`config.mk`:
```
export PLATFORM = asap7
export DESIGN_NAME = shift_tx_sched
export DESIGN_NICKNAME = d
export VERILOG_FILES = /design/src/rtl/shift_tx_sched.sv
export SDC_FILE = /design/constraint.sdc
export NUM_CORES = 1
export LEC_CHECK = 0
export BUFFER_PORTS_ARGS = -buffer_cell BUFx2_ASAP7_75t_R
export CAP_MARGIN = 0
export CORE_MARGIN = 0.5
export CORE_UTILIZATION = 47
export CORNER = BC
export CTS_CLUSTER_DIAMETER = 10
export DETAILED_ROUTE_END_ITERATION = 8
export PLACE_DENSITY = 0.79
export SLEW_MARGIN = 10
export SYNTH_ARGS = -nofsm -noshare
export SYNTH_HDL_FRONTEND = slang
export SYNTH_SLANG_ARGS = --single-unit
export TNS_END_PERCENT = 1
```
`constraint.sdc`:
```
# times in ps, capacitances in fF
create_clock -name clk -period 135 [get_ports clk]
set_input_delay 13.5 -clock clk [delete_from_list [all_inputs] [get_ports clk]]
set_output_delay 13.5 -clock clk [all_outputs]
set_load 3 [all_outputs]
```
`src/rtl/shift_tx_sched.sv`:
```
// rtl/shift_tx_sched.sv - two-requester round-robin parallel-to-serial frame scheduler
//
// Purpose:
//   Accepts a DATA_W-bit word from one of two valid/ready requesters and
//   shifts it out MSB first on sdo, one bit per clock. When both requesters
//   are offering a word, the one not served last is granted.
//
// Build option:
//   SHIFT_TX_PARITY_EN - when defined, each frame is followed by one extra
//   bit carrying the even parity (XOR) of the word.
//
// Ports:
//   clk, reset_n            clock, asynchronous active-low reset
//   req0_valid/data/ready   requester 0 handshake and word
//   req1_valid/data/ready   requester 1 handshake and word
//   sdo, sdo_en             serial data and qualifier
//   frame_start             high on the first bit of each frame
//   grant_id                requester whose frame is on sdo
//   busy                    high whenever a frame is in progress
module shift_tx_sched #(
  parameter int DATA_W = 8
) (
  input  logic              clk,
  input  logic              reset_n,
  input  logic              req0_valid,
  input  logic [DATA_W-1:0] req0_data,
  output logic              req0_ready,
  input  logic              req1_valid,
  input  logic [DATA_W-1:0] req1_data,
  output logic              req1_ready,
  output logic              sdo,
  output logic              sdo_en,
  output logic              frame_start,
  output logic              grant_id,
  output logic              busy
);

  localparam int CNT_W = $clog2(DATA_W);

`ifdef SHIFT_TX_PARITY_EN
  typedef enum logic [1:0] {IDLE, SHIFT, PAR} state_t;
`else
  typedef enum logic [1:0] {IDLE, SHIFT} state_t;
`endif

  state_t             state_q, state_d;
  logic [DATA_W-1:0]  shreg_q, shreg_d;
  logic [CNT_W-1:0]   cnt_q, cnt_d;
  logic               grant_q, grant_d;
  logic               last_grant_q, last_grant_d;
  logic               first_q, first_d;
`ifdef SHIFT_TX_PARITY_EN
  logic               par_q, par_d;
`endif

  logic               pick;
  logic [DATA_W-1:0]  acc_word;

  // With both requesters offering, pick the one not served last; otherwise
  // pick whichever is valid. Readies are held low while reset is asserted.
  always_comb begin
    pick       = (req0_valid && req1_valid) ? ~last_grant_q : req1_valid;
    req0_ready = reset_n && (state_q == IDLE) && req0_valid && !pick;
    req1_ready = reset_n && (state_q == IDLE) && req1_valid && pick;
    acc_word   = req1_ready ? req1_data : req0_data;
  end

  always_comb begin
    state_d      = state_q;
    shreg_d      = shreg_q;
    cnt_d        = cnt_q;
    grant_d      = grant_q;
    last_grant_d = last_grant_q;
    first_d      = 1'b0;
`ifdef SHIFT_TX_PARITY_EN
    par_d        = par_q;
`endif
    case (state_q)
      IDLE: begin
        if (req0_ready || req1_ready) begin
          shreg_d      = acc_word;
          grant_d      = req1_ready;
          last_grant_d = req1_ready;
          cnt_d        = CNT_W'(DATA_W - 1);
          first_d      = 1'b1;
          state_d      = SHIFT;
`ifdef SHIFT_TX_PARITY_EN
          par_d        = ^acc_word;
`endif
        end
      end
      SHIFT: begin
        shreg_d = {shreg_q[DATA_W-2:0], 1'b0};
        if (cnt_q == '0) begin
`ifdef SHIFT_TX_PARITY_EN
          state_d = PAR;
`else
          state_d = IDLE;
`endif
        end else begin
          cnt_d = cnt_q - 1'b1;
        end
      end
`ifdef SHIFT_TX_PARITY_EN
      PAR: begin
        state_d = IDLE;
      end
`endif
      default: begin
        state_d = IDLE;
      end
    endcase
  end

  // last_grant resets to 1 so requester 0 wins the first contest.
  always_ff @(posedge clk or negedge reset_n) begin
    if (!reset_n) begin
      state_q      <= IDLE;
      shreg_q      <= '0;
      cnt_q        <= '0;
      grant_q      <= 1'b0;
      last_grant_q <= 1'b1;
      first_q      <= 1'b0;
`ifdef SHIFT_TX_PARITY_EN
      par_q        <= 1'b0;
`endif
    end else begin
      state_q      <= state_d;
      shreg_q      <= shreg_d;
      cnt_q        <= cnt_d;
      grant_q      <= grant_d;
      last_grant_q <= last_grant_d;
      first_q      <= first_d;
`ifdef SHIFT_TX_PARITY_EN
      par_q        <= par_d;
`endif
    end
  end

  // Outputs decode from state only, so reset clears them without a clock edge.
  always_comb begin
    sdo         = 1'b0;
    sdo_en      = 1'b0;
    frame_start = 1'b0;
    case (state_q)
      SHIFT: begin
        sdo         = shreg_q[DATA_W-1];
        sdo_en      = 1'b1;
        frame_start = first_q;
      end
`ifdef SHIFT_TX_PARITY_EN
      PAR: begin
        sdo    = par_q;
        sdo_en = 1'b1;
      end
`endif
      default: begin
        sdo = 1'b0;
      end
    endcase
    busy     = (state_q != IDLE);
    grant_id = grant_q;
  end

endmodule

```
Word-level counts from Yosys, hierarchy flattened
Cells that the tools add are included.

Flip-flop bits (word level): 16. Input port bits: 20. Logic and storage cells: 43.

Add/sub/neg operators: 1. Equality and inequality tests: 4. Mux-type cells: 15. Bitwise gates (word level): 1. Reduce and logical (&&, ||, !) cells: 16.

Operators with widths (count): two-way mux 8 bit (2); case mux 8 bit (2 select lines) (1); logical AND 1 bit (6); two-way mux 1 bit (6); two-way mux 3 bit (2); case mux 3 bit (2 select lines) (1); AND reduction 2 bit (3); two-way mux 2 bit (2); != test 2 bit, second input constant (2); case mux 2 bit (2 select lines) (1); nonzero test 2 bit (2); logical NOT 3 bit (1); AND reduction 3 bit (1); subtractor 3 x 1 -> 3 bit, second input constant (1); == test 2 x 1 -> 1 bit, second input constant (1); logical NOT 2 bit (1); != test 2 x 1 -> 1 bit, second input constant (1); logical NOT 1 bit (1); logical OR 1 bit (1); inverter 1 bit (1).

Longest topological paths before layout
Gate-level depths: netlist of run 1.

Word-level depth: 7. Mapped depth: 6. Depth with buffers taken out: 5.

Least setup slack after synthesis of run 1
Ideal clock, no wire load.

Path type: register to register. Start point: reg state_q[0]. End point: reg shreg_q[0]. Library setup time: 15.0 ps. Arrival: 139.7 ps. Slack: -19.6 ps. Cell stages (with the launch flop): 7. Buffers on the path: 1. Clock period less this slack: 154.6 ps. Path through: DFFASRHQNx1 BUFx6f NAND2x2 AO211x2 INVx6 OAI22x1 AO32x1.

Cells in the longest elaborated chain, start to end: 7. Elaborated cells between the ends (all ways): 14.

Ends and longest elaborated chain: from (decl) (RTL line 46) `state_t state_q, state_d;`; from (signal assigned) (RTL line 128) `state_q <= state_d;`; logical NOT 2 bit (*) (RTL line 64) `req1_ready = reset_n && (state_q == IDLE) && req1_valid && pick;`; logical AND 1 bit (*) (3 in series) (RTL line 64); via req1_ready (RTL line 30) `output logic req1_ready,`; two-way mux 8 bit / logical OR 1 bit (equally long branches) (RTL line 65, 80); two-way mux 8 bit / != test 2 x 1 -> 1 bit (equally long branches); case mux 8 bit (2 select lines) / AND reduction 2 bit (equally long branches); to (signal assigned) (RTL line 129) `shreg_q <= shreg_d;`; to (decl) (RTL line 47) `logic [DATA_W-1:0] shreg_q, shreg_d;`.

Mark *: on every way through the listed nets, which the timed path passes. The rest lies on a longest branch. The select of a mux whose other input is x is not followed. A chain may end at the register's enable or synchronous reset.

Worst setup path in the final report of run 1
Start point: reg state_q[0]. End point: out req0_ready.

Cells in the longest elaborated chain, start to end: 4.

Ends and longest elaborated chain: logical NOT 2 bit (RTL line 63) `req0_ready = reset_n && (state_q == IDLE) && req0_valid && !pick;`; logical AND 1 bit (3 in series) (RTL line 63); to (decl) (RTL line 27) `output logic req0_ready,`.

No other way between the ends.

==> results of run 1 <==
[layout by cell type (no fill, tap or decap)]
master and instances:
AND2x2 9, AND2x4 1, AND3x1 10, AO211x2 1
AO21x1 3, AO32x1 1, AOI21x1 2, BUFx2 28
BUFx3 16, BUFx6f 5, DFFASRHQNx1 15, INVx1 6
INVx2 1, INVx6 1, NAND2x1 2, NAND2x2 1
NOR2x1 2, OA211x2 1, OA21x2 1, OAI21x1 4
OAI22x1 8, OR2x2 1, OR3x1 7, TIEHIx1 15
[critical path, stage by stage, from the launching register on]
cell	delay, ps
DFFASRHQNx1	45
BUFx3	19
AND2x2	15
OA211x2	26
BUFx6f	14
[flip-flops by register name (all words and copies together) (netlist names)]
signal and flops:
grant_id 1, last_grant_q 1, first_q 1, state_q 1, shreg_q 8, cnt_q 3
[area by class of cell]
cell class / instances / area [sq um]
Timing Repair Buffer: 45 / 3.88
Clock buffer: 4 / 0.292
Inverter: 8 / 0.437
Tap cell: 36 / 1.05
Multi-Input combinational cell: 54 / 5.70
Tie cell: 15 / 0.656
Sequential cell: 15 / 5.69
Fill cell: 131 / 6.71
[cell families (layout without fill, tap and decap cells)]
kind of cell | Yosys count | after routing
AND/OR/NAND/NOR | 33 | 33
AO/OA/AOI/OAI | 21 | 21
flip-flops | 15 | 15
buffers and inverters | 13 | 57
other | 1 | 15
[repair_timing]
item	CTS	global route
gates cloned	0	0
pin swaps	2	5
endpoints found under the setup margin	18	18
hold buffers	2	0
gates resized for setup	13	1
hold endpoints to repair	16	0
setup buffers	6	0
[path summary, 6_finish.rpt]
path,endpoint,slack (ps),depth (start not counted),start
setup / recovery,req0_ready,-30,4,state_q[0]$_DFFE_PN0P_
hold / removal,state_q[0]$_DFFE_PN0P_,2,3,reset_n
setup reg to reg,shreg_q[0]$_DFFE_PN0P_,-25,7,state_q[0]$_DFFE_PN0P_
hold reg to reg,grant_id$_DFFE_PN0P_,39,1,grant_id$_DFFE_PN0P_
max in group asynchronous,last_grant_q$_DFFE_PN1P_,110,3,reset_n
min in group clk,shreg_q[4]$_DFFE_PN0P_,5,3,req0_data[4]
[power groups by stage]
| stage | Combinational (mW) | Clock (mW) | Sequential [mW] |
|---|---|---|---|
| 2_1_floorplan | 0.350 | 0 | 0.346 |
| 3_3_place_gp | 0.432 | 0 | 0.354 |
| 3_5_place_dp | 0.437 | 0 | 0.358 |
| 4_1_cts | 0.503 | 0.0945 | 0.351 |
| 5_1_grt | 0.523 | 0.0995 | 0.355 |
| 6_report | 0.503 | 0.0943 | 0.350 |
[through the flow]
step / instances / TNS (ps)
final: 177 / -339
after global placement: 165 / -104
after detailed placement: 165 / -129
after floorplan: 97 / -98.1
after CTS: 177 / -310
after global routing: 177 / -381
[layer usage]
layer | vias up | share of wire [%] | GRT usage [%] | wire length [um]
M6 | 0 | 0 | 0 | 0
M7 | - | 0 | 0 | 0
M1 | 385 | - | - | -
M2 | 522 | 31 | 17.6 | 74
M4 | 20 | 8.1 | 3.08 | 19
M3 | 54 | 56 | 19.9 | 131
M5 | 0 | 4.7 | 3.54 | 11
==> impl_metrics.toml, run 1 <==
[floorplan]
ioPinCount = 27
core.rowCount = 18
die_w_um = 6.10
die_h_um = 6.10
initial_utilization_pct = 50.2
dieArea_sq_um = 37.3
core_sq_um = 24.4

[clock_network]
numCtsBuffers = 3
clock_sinks = 15
root_buffer = "BUFx2"
cts.reportedPaths.clkPinSlew_ps = 20
max-clock-path-buffers = 2
cts_tree = "built"
worstSkewPairLatency_ps = 32
cts_max_level = 1

[yosys]
avgSynthCellArea_sq_um = 0.148
synth_simple_gate_area_share_pct = 24.0
synth_top_area_share_pct = 46.4
async_flop_share_pct = 100
synth_area_leader_cell = "DFFASRHQNx1"
synth_adder_area_share_pct = 0
synth_compound_area_share_pct = 22.0
synth_comb_area_leader = "simple AND/OR/NAND/NOR gates"
synth.distinct_cells = 22
yosys_warnings = 1
synth_cells = 83
syn_area_sq_um = 12.2
synth_xor_area_share_pct = 0
seq_area_frac_synth_pct = 46.4
ys_seq_elements = 15
synth.most_common_cell = "DFFASRHQNx1"
synthTopCellsByArea = "DFFASRHQNx1 (46%), OAI22x1 (9.5%), AND2x2 (7.1%)"
synthFlopType = "DFFASRHQNx1"
synthTopCellsByCount = "DFFASRHQNx1 (15), AND2x2 (10), AND3x1 (10), OAI22x1 (8), OR3x1 (7)"

[sta]
rsz0062_at_grt = "yes"
fin_skew_ps = 2.02
hold_violations = 0
clock.fmax_ghz = 6.07
holdWs_ps = 2.29
tightest_slew_ps = 43.9
fin_crit_sh_pct = 122
timing.final.ws_setup_ps = -29.6
slew_viol_final = 0
period_minus_slack_ps = 165
setup_viol = 18
slew_headroom_pct = 86.3

[cells_and_area]
final_util_pct = 72.5
final_area_sq_um = 17.7
area_delta_synth_final_pct = 44.5
n_antenna_cell = 0
layout-drive-gt1-share_pct = 46.8
fin_nets = 162

[power_and_ir_drop]
power_density_mw_per_mm2 = 53500
power.share.clock_pct = 10.0
ir_drop_uv = 18500
seqPwrFrac_pct = 36.9
comb_power_share_pct = 53.1
p_sw_mw = 0.366
p_sw_share_pct = 38.6
power_leakage_nw = 9.41
p_int_mw = 0.581
p_total_mw = 0.947

[detailed_routing]
via_per_inst = 5.54
wl_um = 236
vias = 981
route.detailed.drc = 0
antenna_left = 0
drt-wirelength-per-cell_um = 1.33
dr.first_iter.drc_count = 15
firstDrtPassIters = 2

[status]
outcome = "finished with violations"
violations = "negative setup slack"

[job]
cap_violations = 0

[worst_setup_path]
worstPathMaxFanout = 5
end_kind = "output pin"
cp_data_arrival_time_ps = 151
startpoint_type = "flop"
critPathRequiredTime_ps = 122
crit_type = "flop to output pin"

[place]
dp_hpwl_um = 183
pre_cts_slack_ps = -13.5
gp_congestion = 0.486
io_buffers = 26
placed_area_sq_um = 16.3

[grt]
grt_use_total_pct = 9.07
first_global_vias = 1057
grt_max_degree = 9
grt_pass1_wl_um = 414
overflow = 0

[hold_path]
hp-class = "input pin to async pin"
(Power assumes the default switching activity.)
==> inputs of run 2 (changes only) <==
==> constraint.sdc (replaced) <==
# times in ps, capacitances in fF
create_clock -name clk -period 135 [get_ports clk]
set_input_delay 6.75 -clock clk [delete_from_list [all_inputs] [get_ports clk]]
set_output_delay 6.75 -clock clk [all_outputs]
set_load 3 [all_outputs]
==> run 2 against run 1 <==
The flow still finishes with violations (negative setup slack). Routed wire length decreased by 2.1%. First-iteration DRC count unchanged. Maximum frequency decreased by 0.89%. Via count increased by 1.1%. Highest routed layer unchanged. Cell count increased by 3.4%. Critical path type unchanged. Die area unchanged. Clock skew increased by 0.74 ps. Final area increased by 2.7%. Critical path depth unchanged. Non-clock buffer count increased by 6.
==> impl_metrics.toml, run 2 (synthesis results as in run 1) <==
[grt]
first_global_vias = 998
grt_pass1_wl_um = 406
use_m2_pct = 18.5
grt_max_degree = 11
m3_usage_pct = 19.1
grt_use_m4_pct = 2.61
grt_use_total_pct = 8.80
grt-busiest-layer = "M3"
overflow = 0

[detailed_routing]
via_per_inst = 5.42
wl_um = 231
firstDrtPassIters = 2
dr.first_iter.drc_count = 15
antenna_left = 0
route.detailed.drc = 0
drt-wirelength-per-cell_um = 1.26
vias = 992

[cells_and_area]
stdcell_count = 183
n_antenna_cell = 0
final_cell_mix = "BUFx2 (37), DFFASRHQNx1 (15), TIEHIx1 (15)"
final_area_sq_um = 18.2
regMostFlops = "shreg_q"
layout-drive-gt1-share_pct = 49.0
fin_nets = 168
final_common_cell = "BUFx2"
largest_reg_flops = 8
top_regs = "shreg_q x8, cnt_q x3"
area_delta_synth_final_pct = 48.5
final_util_pct = 74.5

[power_and_ir_drop]
power_leakage_nw = 9.66
comb_power_share_pct = 49.5
power.share.clock_pct = 14.2
p_sw_share_pct = 37.7
seqPwrFrac_pct = 36.3
p_sw_mw = 0.364
power_density_mw_per_mm2 = 53200
p_int_mw = 0.603
ir_drop_uv = 19800

[sta]
clock.fmax_ghz = 6.02
fin_crit_sh_pct = 123
timing.final.ws_setup_ps = -31.1
period_minus_slack_ps = 166
hold_violations = 0
slew_headroom_pct = 86.4
fin_skew_ps = 2.75
setup_viol = 17
tightest_slew_ps = 43.6
slew_viol_final = 0
holdWs_ps = 0.461
rsz0062_at_grt = "yes"

[status]
outcome = "finished with violations"
violations = "negative setup slack"

[floorplan]
ioPinCount = 27
die_h_um = 6.10
die_w_um = 6.10
dieArea_sq_um = 37.3
core.rowCount = 18
initial_utilization_pct = 50.2
core_sq_um = 24.4

[worst_setup_path]
max_stage_delay_ps = 51
r2r-start = "state_q[0]$_DFFE_PN0P_"
crit_type = "flop to output pin"
r2r_cells = 5
end_kind = "output pin"
r2r-end = "shreg_q[5]$_DFFE_PN0P_"
cpMaxStageDelayCell = "DFFASRHQNx1"
r2r_slack_ps = -21
worstPathMaxFanout = 5
path_cells = "BUFx3 -> AND2x4 -> OA211x2 -> BUFx6f"
critPathTopFamily = "flip-flops"
cp_data_arrival_time_ps = 159
startpoint_type = "flop"
critPathRequiredTime_ps = 128
worst-path-buf-inv = 2

[hold_path]
worstHoldEndpoint = "shreg_q[0]$_DFFE_PN0P_"
min_path_cells = 4
holdCritStartpoint = "req0_data[0]"
hp-class = "input pin to flop"

[clock_network]
cts_tree = "built"
root_buffer = "BUFx2"
cts.reportedPaths.clkPinSlew_ps = 22
max-clock-path-buffers = 2
worstSkewPairLatency_ps = 32
numCtsBuffers = 3
cts_max_level = 1
clock_sinks = 15

[place]
placed_area_sq_um = 16.3
io_buffers = 26
gp_congestion = 0.499
dp_hpwl_um = 177
pre_cts_slack_ps = -13.9
place_inst = 165

[job]
cap_violations = 0
run 2: how the worst max path moves through the flow:
stage / from / to / slack (ps) / depth (start not counted)
6_report: state_q[0]$_DFFE_PN0P_ / req0_ready / -31 / 4
5_1_grt: state_q[0]$_DFFE_PN0P_ / req0_ready / -34 / 4
4_1_cts: state_q[0]$_DFFE_PN0P_ / req0_ready / -32 / 4
3_5_place_dp: state_q[0]$_DFFE_PN0P_ / shreg_q[3]$_DFFE_PN0P_ / -14 / 4
3_3_place_gp: state_q[0]$_DFFE_PN0P_ / shreg_q[7]$_DFFE_PN0P_ / -12 / 4
2_1_floorplan: state_q[0]$_DFFE_PN0P_ / shreg_q[0]$_DFFE_PN0P_ / -16 / 6
run 2: through the flow:
stage | power, mW | setup TNS (ps)
after floorplan | 0.695 | -98.1
after global placement | 0.785 | -101
after detailed placement | 0.792 | -120
after CTS | 0.959 | -266
after global routing | 0.999 | -347
final | 0.968 | -288
run 2: worst min-delay path, delay by kind of cell:
kind	cells	cell delay, ps
AO/OA/AOI/OAI	2	20
buffers and inverters	1	11
AND/OR/NAND/NOR	1	10
run 2: what timing repair did:
item | 4_1_cts | 5_1_grt
gates resized for setup | 10 | 1
endpoints found under the hold margin | 22 | 1
hold buffers | 11 | 1
pin swaps | 1 | 10
setup buffers | 0 | 2
endpoints found under the setup margin | 18 | 18
run 2: layout make-up:
class | count | area (sq um)
clock buffers | 4 | 0.452
fillers | 133 | 6.23
inverters | 8 | 0.437
multi-input cells | 54 | 5.76
flip-flops and latches | 15 | 5.69
well taps | 36 | 1.05
tie cells | 15 | 0.656
repair buffers | 51 | 4.14
run 2: routing by layer:
| metal | part of all wire [%] | wire length [um] | vias up |
|---|---|---|---|
| M2 | 33 | 77 | 533 |
| M5 | 3.0 | 7 | 0 |
| M3 | 55 | 128 | 47 |
| M1 | - | - | 397 |
| M6 | 0 | 0 | 0 |
| M7 | 0 | 0 | - |
| M4 | 7.4 | 17 | 15 |
run 2: power by group through the flow:
stage	combinational, mW	clock (mW)	sequential [mW]
after floorplan	0.350	0	0.346
after global placement	0.431	0	0.354
after detailed placement	0.436	0	0.356
after CTS	0.469	0.138	0.351
after global routing	0.500	0.143	0.356
final	0.479	0.138	0.351
==> inputs of run 3 (changes only) <==
--- a/config.mk
+++ b/config.mk
@@ -5,10 +5,11 @@
 export SDC_FILE = /design/constraint.sdc
 export NUM_CORES = 1
 export LEC_CHECK = 0
+export ABC_AREA = 1
 export BUFFER_PORTS_ARGS = -buffer_cell BUFx2_ASAP7_75t_R
 export CAP_MARGIN = 0
 export CORE_MARGIN = 0.5
-export CORE_UTILIZATION = 47
+export CORE_UTILIZATION = 49
 export CORNER = BC
 export CTS_CLUSTER_DIAMETER = 10
 export DETAILED_ROUTE_END_ITERATION = 8
==> run 3 against run 2 <==
The run still ends with negative setup slack unresolved. Cell count increased by 33%. Total power up 39%. Clock power barely moved. Via count rose by 24%. Combinational power is 81% higher. Die area grew 23%. Register-to-register slack lost 7 ps. Final area up 33%. Maximum frequency is 0.54% higher. Sequential power decreased by 4%. Critical endpoint unchanged. Largest cell class unchanged.
==> impl_metrics.toml, run 3 <==
[clock_network]
max-clock-path-buffers = 2
worstSkewPairLatency_ps = 32
numCtsBuffers = 3
cts.reportedPaths.clkPinSlew_ps = 22
cts_max_level = 1
clock_sinks = 15
cts_tree = "built"
root_buffer = "BUFx2"

[grt]
first_global_vias = 1316
grt_use_total_pct = 9.68
grt_max_degree = 16
grt_pass1_wl_um = 540
overflow = 0

[cells_and_area]
final_common_cell = "BUFx2"
largest_reg_flops = 8
regMostFlops = "shreg_q"
final.fill_count = 138
fin_nets = 223
n_antenna_cell = 0
area_delta_synth_final_pct = 48.7
stdcell_count = 244
final_cell_mix = "BUFx2 (33), NAND2x1 (29), INVx1 (20)"
top_regs = "shreg_q x8, cnt_q x3"
layout-drive-gt1-share_pct = 41.1

[sta]
tightest_slew_ps = 52.4
clock.fmax_ghz = 6.05
hold_violations = 0
slew_viol_final = 0
setup_viol = 19
timing.final.ws_setup_ps = -30.2
holdWs_ps = 0.214
fin_setup_tns_ps = -424
fin_crit_sh_pct = 122
fin_skew_ps = 2.79
rsz0062_at_grt = "yes"
period_minus_slack_ps = 165
slew_headroom_pct = 83.6

[worst_setup_path]
end_kind = "output pin"
crit_top_cell = "BUFx3"
path_cells = "NAND2x2 -> BUFx3 -> NOR2x2 -> INVx2 -> NOR2x1 -> BUFx3"
cpMaxStageDelayCell = "DFFASRHQNx1"
crit_start = "state_q[0]$_DFFE_PN0P_"
worstPathMaxFanout = 3
r2r-end = "cnt_q[2]$_DFFE_PN0P_"
cp_data_arrival_time_ps = 158
startpoint_type = "flop"
r2r_slack_ps = -28
r2r_cells = 7
crit_type = "flop to output pin"
max_stage_delay_ps = 53
critPathRequiredTime_ps = 128
r2r-start = "state_q[0]$_DFFE_PN0P_"

[detailed_routing]
firstDrtPassIters = 2
dr.first_iter.drc_count = 37
wl_um = 305
drt-wirelength-per-cell_um = 1.25
vias = 1234
via_per_inst = 5.06
antenna_left = 0
route.detailed.drc = 0

[power_and_ir_drop]
ir_drop_uv = 35600
power_leakage_nw = 14.5
p_total_mw = 1.35
power_density_mw_per_mm2 = 55600

[status]
outcome = "finished with violations"
violations = "negative setup slack"

[yosys]
synth_top_area_share_pct = 34.9
async_flop_share_pct = 100
synth_simple_gate_area_share_pct = 43.5
ys_seq_elements = 15
synth.most_common_cell = "NAND2x1"
avgSynthCellArea_sq_um = 0.128
synthTopCellsByCount = "NAND2x1 (29), INVx1 (23), DFFASRHQNx1 (15), NOR2x1 (15), NAND3x1 (13)"
synth_cells = 127
syn_area_sq_um = 16.3
yosys_warnings = 1
synth_comb_area_leader = "simple AND/OR/NAND/NOR gates"
synthTopCellsByArea = "DFFASRHQNx1 (35%), NAND2x1 (16%), NAND3x1 (13%)"
synth_xor_area_share_pct = 0.986
seq_area_frac_synth_pct = 34.9
synthFlopType = "DFFASRHQNx1"
synth_area_leader_cell = "DFFASRHQNx1"
synth_adder_area_share_pct = 0
synth_compound_area_share_pct = 9.50
synth.distinct_cells = 20

[hold_path]
worstHoldEndpoint = "shreg_q[5]$_DFFE_PN0P_"
hp-class = "input pin to flop"
min_path_cells = 5
holdCritStartpoint = "req0_data[5]"

[floorplan]
die_h_um = 6.76
dieArea_sq_um = 45.7
core.rowCount = 21
ioPinCount = 27
initial_utilization_pct = 50.6
core_sq_um = 32.1
die_w_um = 6.76

[job]
cap_violations = 0

[place]
dp_hpwl_um = 230
place_inst = 225
io_buffers = 26
gp_congestion = 0.472
## run 3: changes by cell type in the layout (fill, tap and decap cells not counted), moves of 4 or more
cell,previous run,this run
AND3x1,10,1
BUFx6f,3,13
NOR2x1,2,12
AND2x2,8,2
BUFx2,37,33
OR3x1,7,0
OAI22x1,8,0
INVx1,6,20
NAND3x1,0,13
NAND2x1,2,29
## run 3: stage by stage
stage	area (sq um)	utilization [%]	worst slack [ps]
after detailed placement	21.5	67.0	-20.7
after CTS	24.2	75.2	-31.0
after global placement	21.5	67.0	-16.4
final	24.2	75.3	-30.2
after floorplan	16.9	-	-33.9
after global routing	24.2	75.3	-35.9
## run 3: where the power goes
part,internal [mW],leakage (nW),switching (mW)
registers,0.287,1.74,0.0513
clock network,0.0799,0.359,0.0588
logic,0.406,12.4,0.462
## run 3: timing repair
item	4_1_cts	5_1_grt
pin swaps	7	4
setup buffers	5	0
endpoints found under the setup margin	21	20
resized for setup	30	1
hold endpoints to repair	22	0
hold buffers	10	0
cloned	0	0
## run 3: layout make-up
type / instances / area [sq um] / area share (%)
repair buffers: 61 / 5.86 / 24.2
flip-flops and latches: 15 / 5.69 / 23.5
well taps: 42 / 1.22 / 5.06
clock buffers: 4 / 0.452 / 1.87
tie cells: 15 / 0.656 / 2.71
inverters: 27 / 1.37 / 5.66
multi-input cells: 80 / 8.95 / 37.0
## run 3: how the worst max path moves through the flow
| stage | end | slack [ps] | cells after the start |
|---|---|---|---|
| global route | req0_ready | -36 | 6 |
| floorplan | shreg_q[2]$_DFFE_PN0P_ | -34 | 6 |
| detailed placement | shreg_q[3]$_DFFE_PN0P_ | -21 | 6 |
| global placement | cnt_q[1]$_DFFE_PN0P_ | -16 | 6 |
| CTS | req0_ready | -31 | 6 |
| finish | req0_ready | -30 | 6 |
## run 3: logic make-up after synthesis
| kind of cell | count (synthesis) |
|---|---|
| xor+xnor | 1 |
| other cells | 1 |
| simple gates | 65 |
| compound gates | 14 |
| flops | 15 |
| buf+inv | 31 |
## run 3: critical path: cells and delay by family (launching register included)
family                 cells  cell delay (ps)
flip-flops                 1               53
buffers and inverters      3               41
AND/OR/NAND/NOR            3               31
## run 3: metal layers
layer	global-route usage (%)	wire [um]
M7	0	0
M6	0	0
M5	2.67	8
M4	1.25	16
M3	21.5	166
M2	21.5	113
